### config.mk
export PLATFORM = asap7
export DESIGN_NAME = gpio_link
export DESIGN_NICKNAME = d
export VERILOG_FILES = /design/src/rtl/gpio_link.sv
export SDC_FILE = /design/constraint.sdc
export NUM_CORES = 1
export LEC_CHECK = 0
export BUFFER_PORTS_ARGS = -buffer_cell BUFx4_ASAP7_75t_R
export CORE_ASPECT_RATIO = 1.25
export CORE_UTILIZATION = 30
export CORNER = WC
export DETAILED_ROUTE_END_ITERATION = 6
export PLACE_DENSITY = 0.6
export SYNTH_ARGS = -nofsm -noshare
export SYNTH_HDL_FRONTEND = slang
export SYNTH_SLANG_ARGS = --single-unit
### constraint.sdc
# times in ps, capacitances in fF
create_clock -name clock -period 605 [get_ports clock]
set_input_delay 0 -clock clock [delete_from_list [all_inputs] [get_ports clock]]
set_output_delay 0 -clock clock [all_outputs]
set_load 2 [all_outputs]
### src/rtl/gpio_link.sv
// Half-duplex framed serial message link: MSB-first, source-synchronous sclk/data/frame.
// Transmits one MSG_BITS message on request, or receives one frame from the synchronised inputs.
module gpio_link #(
    parameter int MSG_BITS = 128,
    parameter int DIV      = 25
) (
    input  logic                clock,
    input  logic                RESETN,
    input  logic                mode,
    input  logic                send,
    input  logic [MSG_BITS-1:0] message_in,
    output logic                busy,
    output logic                done,
    output logic                err,
    output logic [MSG_BITS-1:0] message_out,
    output logic                link_sclk_o,
    output logic                link_data_o,
    output logic                link_frame_o,
    input  logic                link_sclk_i,
    input  logic                link_data_i,
    input  logic                link_frame_i
);

    localparam int CW = $clog2(MSG_BITS + 2);
    localparam int DW = $clog2(DIV);

    typedef enum logic [1:0] {IDLE, TX_LOW, TX_HIGH, RX_SHIFT} state_t;

    state_t              r_state, w_state_nxt;
    logic [MSG_BITS-1:0] r_shift, w_rx_shift;
    logic [CW-1:0]       r_cnt, w_rx_cnt, w_tx_cnt;
    logic [DW-1:0]       r_div;
    logic                r_done, r_err, w_done_nxt, w_err_nxt, w_load_msg;
    logic                w_div_end, w_accept, w_rx_start;

    logic r_sclk_s1, r_sclk_s2, r_sclk_s3;
    logic r_frame_s1, r_frame_s2, r_frame_s3;
    logic r_data_s1, r_data_s2, r_data_e;
    logic r_sclk_rise, r_frame_rise, r_frame_fall;

    // Two sync flops, one history flop, then a registered edge pulse; data rides alongside sclk.
    always_ff @(posedge clock or negedge RESETN) begin
        if (!RESETN) begin
            {r_sclk_s1, r_sclk_s2, r_sclk_s3}    <= '0;
            {r_frame_s1, r_frame_s2, r_frame_s3} <= '0;
            {r_data_s1, r_data_s2, r_data_e}     <= '0;
            {r_sclk_rise, r_frame_rise, r_frame_fall} <= '0;
        end else begin
            r_sclk_s1    <= link_sclk_i;
            r_sclk_s2    <= r_sclk_s1;
            r_sclk_s3    <= r_sclk_s2;
            r_frame_s1   <= link_frame_i;
            r_frame_s2   <= r_frame_s1;
            r_frame_s3   <= r_frame_s2;
            r_data_s1    <= link_data_i;
            r_data_s2    <= r_data_s1;
            r_data_e     <= r_data_s2;
            r_sclk_rise  <= r_sclk_s2 & ~r_sclk_s3;
            r_frame_rise <= r_frame_s2 & ~r_frame_s3;
            r_frame_fall <= ~r_frame_s2 & r_frame_s3;
        end
    end

    assign w_div_end  = (r_div == DW'(DIV - 1));
    assign w_tx_cnt   = r_cnt + CW'(1);
    assign w_accept   = mode & send;
    assign w_rx_start = ~mode & r_frame_rise;

    // Receive datapath view including this cycle's bit, so a coincident frame fall counts it.
    always_comb begin
        w_rx_shift = r_shift;
        w_rx_cnt   = r_cnt;
        if (r_sclk_rise) begin
            if (r_cnt < CW'(MSG_BITS))
                w_rx_shift = {r_shift[MSG_BITS-2:0], r_data_e};
            if (r_cnt <= CW'(MSG_BITS))
                w_rx_cnt = r_cnt + CW'(1);
        end
    end

    always_comb begin
        w_state_nxt = r_state;
        w_done_nxt  = 1'b0;
        w_err_nxt   = 1'b0;
        w_load_msg  = 1'b0;
        case (r_state)
            IDLE: begin
                if (w_accept)
                    w_state_nxt = TX_LOW;
                else if (w_rx_start)
                    w_state_nxt = RX_SHIFT;
            end
            TX_LOW: begin
                if (w_div_end)
                    w_state_nxt = TX_HIGH;
            end
            TX_HIGH: begin
                if (w_div_end) begin
                    if (w_tx_cnt == CW'(MSG_BITS)) begin
                        w_state_nxt = IDLE;
                        w_done_nxt  = 1'b1;
                    end else begin
                        w_state_nxt = TX_LOW;
                    end
                end
            end
            RX_SHIFT: begin
                if (r_frame_fall) begin
                    w_state_nxt = IDLE;
                    if (w_rx_cnt == CW'(MSG_BITS)) begin
                        w_done_nxt = 1'b1;
                        w_load_msg = 1'b1;
                    end else begin
                        w_err_nxt = 1'b1;
                    end
                end
            end
            default: w_state_nxt = IDLE;
        endcase
    end

    always_ff @(posedge clock or negedge RESETN) begin
        if (!RESETN) begin
            r_state     <= IDLE;
            r_done      <= 1'b0;
            r_err       <= 1'b0;
            message_out <= '0;
        end else begin
            r_state <= w_state_nxt;
            r_done  <= w_done_nxt;
            r_err   <= w_err_nxt;
            if (w_load_msg)
                message_out <= w_rx_shift;
        end
    end

    always_ff @(posedge clock or negedge RESETN) begin
        if (!RESETN) begin
            r_shift <= '0;
            r_cnt   <= '0;
            r_div   <= '0;
        end else begin
            if (r_state == TX_LOW || r_state == TX_HIGH)
                r_div <= w_div_end ? '0 : r_div + DW'(1);
            else
                r_div <= '0;
            case (r_state)
                IDLE: begin
                    if (w_accept) begin
                        r_shift <= message_in;
                        r_cnt   <= '0;
                    end else if (w_rx_start) begin
                        r_cnt   <= '0;
                    end
                end
                TX_HIGH: begin
                    if (w_div_end) begin
                        r_shift <= r_shift << 1;
                        r_cnt   <= w_tx_cnt;
                    end
                end
                RX_SHIFT: begin
                    r_shift <= w_rx_shift;
                    r_cnt   <= w_rx_cnt;
                end
                default: ;
            endcase
        end
    end

    assign busy         = (r_state != IDLE);
    assign done         = r_done;
    assign err          = r_err;
    assign link_frame_o = (r_state == TX_LOW) || (r_state == TX_HIGH);
    assign link_sclk_o  = (r_state == TX_HIGH);
    assign link_data_o  = link_frame_o & r_shift[MSG_BITS-1];

endmodule

# Word-level counts from Yosys, hierarchy flattened
# Cells that the tools add are included.
[totals] ff_bits=285 out_inout_bits=134 word_cells=80 input_bits=135
[classes] n_bitwise=10 muxes=29 n_addsub=2 eq_ne=11 n_reduce_logical=7 magnitude_cmp=2
[ops] op="$mux W128" n=4
[ops] op="$pmux W128 S3" n=1
[ops] op="$mux W8" n=5
[ops] op="$pmux W8 S3" n=1
[ops] op="$eq A8 B8 Y1 const B" n=2
[ops] op="$mux W2" n=5
[ops] op="$mux W5" n=2
[ops] op="$mux W1" n=9
[ops] op="$add A8 B1 Y8 const B" n=1
[ops] op="$le A8 B8 Y1 const B" n=1
[ops] op="$lt A8 B8 Y1 const B" n=1
[ops] op="$pmux W2 S4" n=1
[ops] op="$and A1 B1 Y1" n=6
[ops] op="$ne A2 B2 Y1 const B" n=3
[ops] op="$reduce_and A3 Y1" n=2
[ops] op="$add A5 B1 Y5 const B" n=1
[ops] op="$eq A5 B5 Y1 const B" n=1
[ops] op="$eq A2 B2 Y1 const B" n=2
[ops] op="$not A1 Y1" n=4
[ops] op="$reduce_and A4 Y1" n=1
[ops] op="$ne A3 B3 Y1 const B" n=1
[ops] op="$reduce_bool A3 Y1" n=1
[ops] op="$eq A2 B1 Y1 const B" n=1
[ops] op="$logic_not A2 Y1" n=1
[ops] op="4 further kinds" n=4

# Depth between registers and ports, before layout
# Gate-level depths: netlist of the first run.
[logic_depth] word_depth=7 ltp_mapped=9 mapped_depth_nobuf=7

# Worst setup path before layout of the first run
# OpenSTA, ideal clock, no wires.
[synth_path] kind="reg2reg" start="reg r_cnt[3]" end="reg message_out[11]" t_required_ps=567.9 path_buffers=3 arrival_time_ps=501.6 setup_time_ps=37.1 stages_incl_launch_ff=10 period_less_slack_ps=538.7 slack_ps=66.3 cell_sequence="DFFASRHQNx1 -> OR4x1 -> BUFx6f -> OR3x1 -> XNOR2x2 -> AND5x2 -> NAND2x2 -> BUFx6f -> BUFx4f -> AOI21x1"
[synth_via] elab_chain_len=7 elab_cells_between_ends=11 cone_classes="add/sub: 1; order compare: 2; eq/ne: 1; mux: 7"
[synth_lines] item="from (decl)" line_no="31" text="logic [CW-1:0] r_cnt, w_rx_cnt, w_tx_cnt;"
[synth_lines] item="from (signal assigned)" line_no="159" text="r_cnt <= w_tx_cnt;"
[synth_lines] item="from (signal assigned)" line_no="164" text="r_cnt <= w_rx_cnt;"
[synth_lines] item="$add A8 B1 Y8 or $le A8 B8 Y1 (tied branches)" line_no="77, 76"
[synth_lines] item="$mux W8" line_no="76" text="if (r_cnt <= CW'(MSG_BITS))"
[synth_lines] item="$mux W8" line_no="73" text="if (r_sclk_rise) begin"
[synth_lines] item="$eq A8 B8 Y1" line_no="110" text="if (w_rx_cnt == CW'(MSG_BITS)) begin"
[synth_lines] item="$mux W1" line_no="110"
[synth_lines] item="$mux W1" line_no="108" text="if (r_frame_fall) begin"
[synth_lines] item="$mux W1" line_no="86" text="case (r_state)"
[synth_lines] item="to (signal assigned)" line_no="133" text="message_out <= w_rx_shift;"
[synth_lines] item="to (decl)" line_no="15" text="output logic [MSG_BITS-1:0] message_out,"
# Parallel ways exist; a longest one is shown, timed or not.
# A chain may end at the register's enable or synchronous reset.

# Worst setup path in the final report of the first run
[layout_path] start="reg r_cnt[0]" end="reg message_out[101]"
# The elaborated chain is that of the path after synthesis.

==> results of run 1 <==
## path summary, 6_finish.rpt
check | start | end | slack, ps | cells past startpoint
setup / recovery | r_cnt[0]$_DFFE_PN0P_ | message_out[101]$_DFFE_PN0P_ | 16 | 9
hold reg to reg | r_data_s2$_DFF_PN0_ | r_data_e$_DFF_PN0_ | 68 | 1
setup reg to reg | r_cnt[0]$_DFFE_PN0P_ | message_out[101]$_DFFE_PN0P_ | 16 | 9
min in group asynchronous | RESETN | r_frame_s2$_DFF_PN0_ | 23 | 6
max in group asynchronous | RESETN | r_shift[127]$_DFFE_PN0P_ | 382 | 8
hold / removal | message_in[85] | r_shift[85]$_DFFE_PN0P_ | 9 | 6
## cell type report
type / count / area share
Inverter: 158 / 0.0209
Sequential cell: 285 / 0.325
Multi-Input combinational cell: 1270 / 0.375
Clock buffer: 23 / 0.0187
Clock inverter: 7 / 0.00281
Tie cell: 285 / 0.0375
Tap cell: 301 / 0.0264
Timing Repair Buffer: 734 / 0.193
## cell usage in the layout, fill, tap and decap left out, drive strengths merged, types with 2 or more instances in the layout
| master | instances |
|---|---|
| AND4 | 4 |
| OR3 | 16 |
| AOI21 | 258 |
| NOR2 | 8 |
| OR5 | 2 |
| AND3 | 258 |
| OR4 | 5 |
| AO21 | 273 |
| OR2 | 5 |
| NAND2 | 140 |
| AO31 | 2 |
| AOI22 | 3 |
| OAI22 | 6 |
| OA211 | 127 |
| AND2 | 136 |
| XOR2 | 3 |
| OA21 | 13 |
| DFFASRHQN | 285 |
| INV | 164 |
| AO22 | 2 |
| OAI21 | 2 |
| BUF | 757 |
| TIEHI | 285 |
## power by group through the flow
stage	clock, mW	sequential, mW	combinational (mW)
floorplan	0	0.317	0.0228
global placement	0	0.317	0.0548
detailed placement	0	0.317	0.0552
CTS	0.344	0.310	0.0794
global route	0.358	0.309	0.0844
finish	0.339	0.310	0.0799
## kinds of logic (layout without fill, tap and decap cells)
family                    Yosys count  in the layout
AOI/OAI and AO/OA                 691            691
and+or+nand+nor                   575            575
xor gates and xnor gates            4              4
DFF                               285            285
other                               1            285
buffers and inverters             333            922
## layer usage
metal  vias up  part of all wire  GRT usage  wire [um]
M1        7921                 -          -          -
M2       11842              0.37      0.186       2480
M3        1183              0.52      0.183       3520
M4         168             0.086     0.0146        581
M5           0             0.026     0.0150        179
M6           0                 0          0          0
M7           -                 0          0          0
## critical path: stages, from the launching register on
cell         delay [ps]
DFFASRHQNx1          95
BUFx2                60
OR3x1                66
OR3x1                57
AOI22x1              26
AND5x2               71
BUFx6f               48
BUFx10               60
AND3x1               54
AOI21x1              16
## registers in the layout, summed over array words and instances, names as in the netlist, 2 cells and up
register and count:
r_state 2, r_shift 128, message_out 128, r_cnt 8, r_div 5
## repair_timing
| action | CTS | global route |
|---|---|---|
| hold buffers | 404 | 2 |
| endpoints found under the setup margin | 27 | 105 |
| setup buffers | 0 | 4 |
| pin swaps | 0 | 1 |
| hold endpoints to repair | 349 | 3 |
==> flow_summary.rst, run 1 <==
.. list-table::
   :header-rows: 1

   * - Metric
     - Value
   * - Worst slew margin relative to its limit
     - 0.205
   * - Number of clock sinks
     - 285
   * - Final sum of negative setup slack
     - 0 ps
   * - Adder-cell share of the synthesized area
     - 0
   * - Cells taking the most area after synthesis
     - DFFASRHQNx1 (42%), AOI21x1 (12%), AO21x1 (9.3%)
   * - Switching power
     - 204 uW
   * - Clock insertion delay at the later pin of the skew report
     - 128 ps
   * - Total power per unit cell area
     - 2190 nW/um2
   * - Asr flop ratio synth
     - 1.00
   * - Area share of the leading cell type in the synthesized netlist
     - 0.421
   * - Total wire length
     - around 6.8 mm
   * - Worst path setup slack after routing
     - 16.3 ps
   * - Total inserted antenna cells
     - 0
   * - HPWL after detailed placement
     - 4.50 mm
   * - Synth area leader
     - DFFASRHQNx1
   * - Share of the core filled with cells
     - 0.393
   * - Sequential fraction of design power
     - 0.425
   * - Count of standard-cell rows
     - 120
   * - Number of buffers added on ports
     - 268
   * - Dominant register cell in the synthesized netlist
     - DFFASRHQNx1
   * - Die outline height
     - between 30 and 40 um
   * - Full die area
     - around 1000 um2
   * - Worst VDD drop
     - roughly 1.8 mV
   * - Post-layout minimum cycle time
     - 589 ps
   * - Number of remaining DRC errors
     - 0
   * - Internal portion of total power
     - 520 uW
   * - Power, Total
     - 728 uW
   * - Combinational share of power
     - 0.110
   * - Cell area after synthesis
     - roughly 260 um2
   * - Fraction of final layout cells sized beyond drive strength 1
     - 0.383
   * - Fraction of power spent switching nets
     - 0.280
   * - Area share of xor/xnor cells in the synthesized design
     - 0.00250
   * - Cell count after synthesis
     - 1889
   * - Number of fill cells in the layout
     - 4144
   * - Max-slew violation count
     - 0
   * - CTS tree
     - done
   * - Top cell types by occurrence after synthesis
     - DFFASRHQNx1 (285), AO21x1 (273), AND3x1 (258), AOI21x1 (258), INVx1 (158)
   * - Portion of the post-synthesis area used by sequential elements
     - 0.421
   * - Overflow left after global routing
     - 0
   * - Count of routing violations after the opening detailed-route iteration
     - 526
   * - Kind of end point of the critical path
     - register
   * - Number of buffers created by CTS
     - 18
   * - Count of maximum capacitance violations
     - 0
   * - Cell area after placement
     - 295 um2
   * - Worst min-delay path class
     - primary input to register
   * - I/O pin total
     - 269
   * - Routability congestion estimate
     - ~0.55
   * - Final hold violation count
     - 0
   * - Share of the synthesized area in compound gates (AO/OA/AOI/OAI)
     - 0.285
   * - Post-Layout Cell Count
     - 3063
   * - Instance count after placement with tap cells included
     - 2623
   * - Maximum net fanout on the critical path
     - 43
   * - Fmax
     - 1700 MHz
   * - Slew at the pin closest to its max-slew limit
     - approximately 250 ps
   * - Pin count of the biggest net entering global routing
     - 86
   * - Data required, critical path
     - 715 ps
   * - Avg Synthesized Cell Area
     - ~0.14 um2
   * - Worst setup slack after placement
     - 6.46 ps
   * - Register cell area after layout
     - 108 um2
   * - Clock input transition at the sequential cells of the worst setup and hold paths
     - 24 ps
   * - CP arrival
     - 699 ps
   * - Main combinational cell family by area after synthesis
     - compound AO/OA/AOI/OAI gates
   * - Finish-stage setup viols
     - 0
   * - Routed length per instance
     - between 2 and 2.5 um
   * - Final worst clock skew
     - about 13 ps
   * - Worst Hold Margin
     - between 9 and 10 ps
   * - Basic-gate share of the synthesized area counting and, or, nand and nor cells
     - 0.198
   * - Worst setup path class
     - register to register
   * - Combined area of the multi-input logic cells
     - 125 um2
   * - Cell area after layout
     - 332 um2
   * - Drt via density
     - 6.89
   * - Final nets
     - 2887
   * - Starting density of the core
     - 0.304
   * - CTS Buffer Depth
     - 3
   * - Via total after detailed routing
     - 21114
   * - Core ar.
     - 845 um2
   * - Global Route Usage Sum
     - 0.0824
   * - Via count of the first global-routing pass
     - a little over 20000
   * - Flops & latches, synth
     - roughly 290
   * - Die width
     - 28.2 um
   * - CP startpoint kind
     - register
   * - ANT nets after route
     - 0
   * - Number of warnings reported in the yosys synthesis log
     - 1
   * - Pleak
     - 4740 nW
   * - First-pass iteration count of the detailed router
     - 4
   * - Clock group share of total power
     - 0.465
   * - Root Buffer Master
     - BUFx8
   * - Number of distinct library cell variants in the gate-level netlist after synthesis
     - 37
   * - Synth-to-Final Area Change
     - 29.5%
   * - Run status
     - completed
   * - Most used standard cell by instance count after synthesis
     - DFFASRHQNx1
   * - Max H-tree Level
     - 1
   * - Share of the clock period used by the worst path after layout
     - 0.973
   * - First-pass GRT wire length
     - 10.6 mm
No activity file was read; power rests on OpenSTA's default activity.
==> inputs of run 2 (changes only) <==
--- a/config.mk
+++ b/config.mk
@@ -10,6 +10,7 @@
 export CORE_UTILIZATION = 30
 export CORNER = WC
 export DETAILED_ROUTE_END_ITERATION = 6
+export GPL_TIMING_DRIVEN = 1
 export PLACE_DENSITY = 0.6
 export SYNTH_ARGS = -nofsm -noshare
 export SYNTH_HDL_FRONTEND = slang
==> constraint.sdc (replaced) <==
# times in ps, capacitances in fF
create_clock -name clock -period 692 [get_ports clock]
set_input_delay 0 -clock clock [delete_from_list [all_inputs] [get_ports clock]]
set_output_delay 0 -clock clock [all_outputs]
set_load 2 [all_outputs]
==> flow_summary.rst, run 2 (synthesis gave the netlist of run 1 again) <==
.. list-table::
   :header-rows: 1

   * - Metric
     - Value
   * - Registers with the most flip-flops
     - message_out (128), r_shift (128), r_cnt (8) (unchanged)
   * - Worst VDD drop
     - 1.22 mV (was 1.85 mV)
   * - Fraction of power spent switching nets
     - 0.276 (was 0.280)
   * - Instance count after placement with tap cells included
     - 2621 (was 2623)
   * - Worst setup slack after placement
     - 70.8 ps (was 6.46 ps)
   * - Most frequent standard cell in the layout excluding fill and tap cells
     - BUFx2 (unchanged)
   * - Die width
     - 28.2 um (unchanged)
   * - Clock input transition at the sequential cells of the worst setup and hold paths
     - 23 ps (was 24 ps)
   * - HPWL after detailed placement
     - 4.53 mm (was 4.50 mm)
   * - Overflow left after global routing
     - 0 (unchanged)
   * - Total power per unit cell area
     - 1940 nW/um2 (was 2190 nW/um2)
   * - Max H-tree Level
     - 1 (unchanged)
   * - CTS Buffer Depth
     - 3 (unchanged)
   * - Post-Layout Cell Count
     - 3059 (was 3063)
   * - Sequential fraction of design power
     - 0.422 (was 0.425)
   * - Number of remaining DRC errors
     - 0 (unchanged)
   * - Final nets
     - 2881 (was 2887)
   * - Buffers inserted during post-CTS setup optimization
     - 0 (unchanged)
   * - Number of fill cells in the layout
     - 4131 (was 4144)
   * - Fraction of final layout cells sized beyond drive strength 1
     - 0.383 (about the same)
   * - Pleak
     - 4710 nW (was 4740 nW)
   * - First-pass iteration count of the detailed router
     - 4 (unchanged)
   * - Post-layout minimum cycle time
     - 634 ps (was 589 ps)
   * - CP arrival
     - 743 ps (was 699 ps)
   * - Clock group share of total power
     - 0.469 (was 0.465)
   * - Die outline height
     - 34.7 um (unchanged)
   * - Routed length per instance
     - 2.19 um (was 2.21 um)
   * - CTS tree
     - done (unchanged)
   * - Final worst clock skew
     - 13.9 ps (was 13.3 ps)
   * - Routability congestion estimate
     - 0.543 (was 0.545)
   * - Leading cell types in the layout, fill and taps excluded
     - BUFx2 (424), DFFASRHQNx1 (285), TIEHIx1 (285), AO21x1 (271), BUFx4 (267) (was BUFx2 (425), DFFASRHQNx1 (285), TIEHIx1 (285), AO21x1 (271), BUFx4 (267))
   * - Max-slew violation count
     - 0 (unchanged)
   * - Combined area of the multi-input logic cells
     - 125 um2 (unchanged)
   * - Count of standard-cell rows
     - 120 (unchanged)
   * - Worst slew margin relative to its limit
     - 0.0634 (was 0.205)
   * - Finish-stage setup viols
     - 0 (unchanged)
   * - Post-cts hold buffer count
     - 405 (was 404)
   * - Register cell area after layout
     - 108 um2 (unchanged)
   * - Pin count of the biggest net entering global routing
     - 129 (was 86)
   * - Worst path setup slack after routing
     - 58.5 ps (was 16.3 ps)
   * - Number of buffers added on ports
     - 268 (unchanged)
   * - Global Route Usage Sum
     - 0.0810 (was 0.0824)
   * - Power, Total
     - 642 uW (was 728 uW)
   * - Combinational share of power
     - 0.109 (was 0.110)
   * - Number of buffers created by CTS
     - 19 (was 18)
   * - Worst min-delay path class
     - primary input to async pin (was primary input to register)
   * - Drt via density
     - 6.87 (was 6.89)
   * - Clock insertion delay at the later pin of the skew report
     - 128 ps (about the same)
   * - Slew at the pin closest to its max-slew limit
     - 300 ps (was 254 ps)
   * - Via count of the first global-routing pass
     - 20006 (was 20249)
   * - Switching power
     - 177 uW (was 204 uW)
   * - Number of clock sinks
     - 285 (unchanged)
   * - Data required, critical path
     - 802 ps (was 715 ps)
   * - Worst Hold Margin
     - 5.43 ps (was 9.16 ps)
   * - Via total after detailed routing
     - 21008 (was 21114)
   * - I/O pin total
     - 269 (unchanged)
   * - Final sum of negative setup slack
     - 0 ps (unchanged)
   * - Kind of end point of the critical path
     - register (unchanged)
   * - Share of the core filled with cells
     - 0.392 (was 0.393)
   * - Fmax
     - 1580 MHz (was 1700 MHz)
   * - Worst setup path class
     - register to register (unchanged)
   * - Share of the clock period used by the worst path after layout
     - 0.916 (was 0.973)
   * - Root Buffer Master
     - BUFx8 (unchanged)
   * - Synth-to-Final Area Change
     - 29.1% (was 29.5%)
   * - Cell area after placement
     - 294 um2 (was 295 um2)
   * - RSZ-0062 raised after global routing
     - no
   * - Run status
     - completed (unchanged)
   * - First-pass GRT wire length
     - 10.5 mm (was 10.6 mm)
   * - Maximum net fanout on the critical path
     - 40 (was 43)
   * - Final hold violation count
     - 0 (unchanged)
   * - Count of routing violations after the opening detailed-route iteration
     - 455 (was 526)
   * - Total wire length
     - 6.69 mm (was 6.76 mm)
   * - Core ar.
     - 845 um2 (unchanged)
   * - Starting density of the core
     - 0.304 (unchanged)
   * - Internal portion of total power
     - 460 uW (was 520 uW)
   * - Cell area after layout
     - 331 um2 (was 332 um2)
   * - Full die area
     - 977 um2 (unchanged)
   * - Count of maximum capacitance violations
     - 0 (unchanged)
   * - ANT nets after route
     - 0 (unchanged)
   * - CP startpoint kind
     - register (unchanged)
   * - Total inserted antenna cells
     - 0 (unchanged)
-- run 2: changes by cell type in the layout (fill, tap and decap cells not counted), sizes merged --
cell / change
BUF: -5
CKINVDC: -1
INV: +2
-- run 2: cell type report --
type | count | area share
inverter | 158 | 0.0210
multi-input combinational | 1270 | 0.377
tap | 301 | 0.0265
sequential | 285 | 0.326
clock buffer | 25 | 0.0197
timing repair buffer | 727 | 0.190
clock inverter | 8 | 0.00211
tie | 285 | 0.0376
-- run 2: routing by layer --
| metal | track usage | routed length [um] | vias to the layer above |
|---|---|---|---|
| M5 | 0.0145 | 180 | 0 |
| M3 | 0.179 | 3490 | 1150 |
| M4 | 0.0132 | 564 | 177 |
| M2 | 0.185 | 2460 | 11770 |
| M1 | - | - | 7911 |
| M6 | 0 | 0 | 0 |
| M7 | 0 | 0 | - |
-- run 2: final timing paths --
check | startpoint | endpoint | slack [ps] | cells after the start
hold reg to reg | r_data_s1$_DFF_PN0_ | r_data_s2$_DFF_PN0_ | 65 | 1
hold / removal | RESETN | message_out[101]$_DFFE_PN0P_ | 5 | 5
setup reg to reg | r_cnt[2]$_DFFE_PN0P_ | message_out[102]$_DFFE_PN0P_ | 58 | 8
max in group asynchronous | RESETN | message_out[37]$_DFFE_PN0P_ | 496 | 7
setup / recovery | r_cnt[2]$_DFFE_PN0P_ | message_out[102]$_DFFE_PN0P_ | 58 | 8
min in group clock | message_in[94] | r_shift[94]$_DFFE_PN0P_ | 6 | 6
-- run 2: worst max-delay path: stages, from the launching register on --
cell and delay (ps):
DFFASRHQNx1 120, OR4x1 84, OR4x1 74, OA21x2 57, NOR2x2 45, BUFx6f 63, BUFx2 76, AND3x1 50
AOI21x1 16
-- run 2: power by group through the flow --
| stage | Sequential [mW] | Combinational, mW | Clock, mW |
|---|---|---|---|
| 2_1_floorplan | 0.277 | 0.0203 | 0 |
| 3_3_place_gp | 0.277 | 0.0482 | 0 |
| 3_5_place_dp | 0.277 | 0.0485 | 0 |
| 4_1_cts | 0.271 | 0.0697 | 0.306 |
| 5_1_grt | 0.271 | 0.0737 | 0.318 |
| 6_report | 0.271 | 0.0697 | 0.301 |
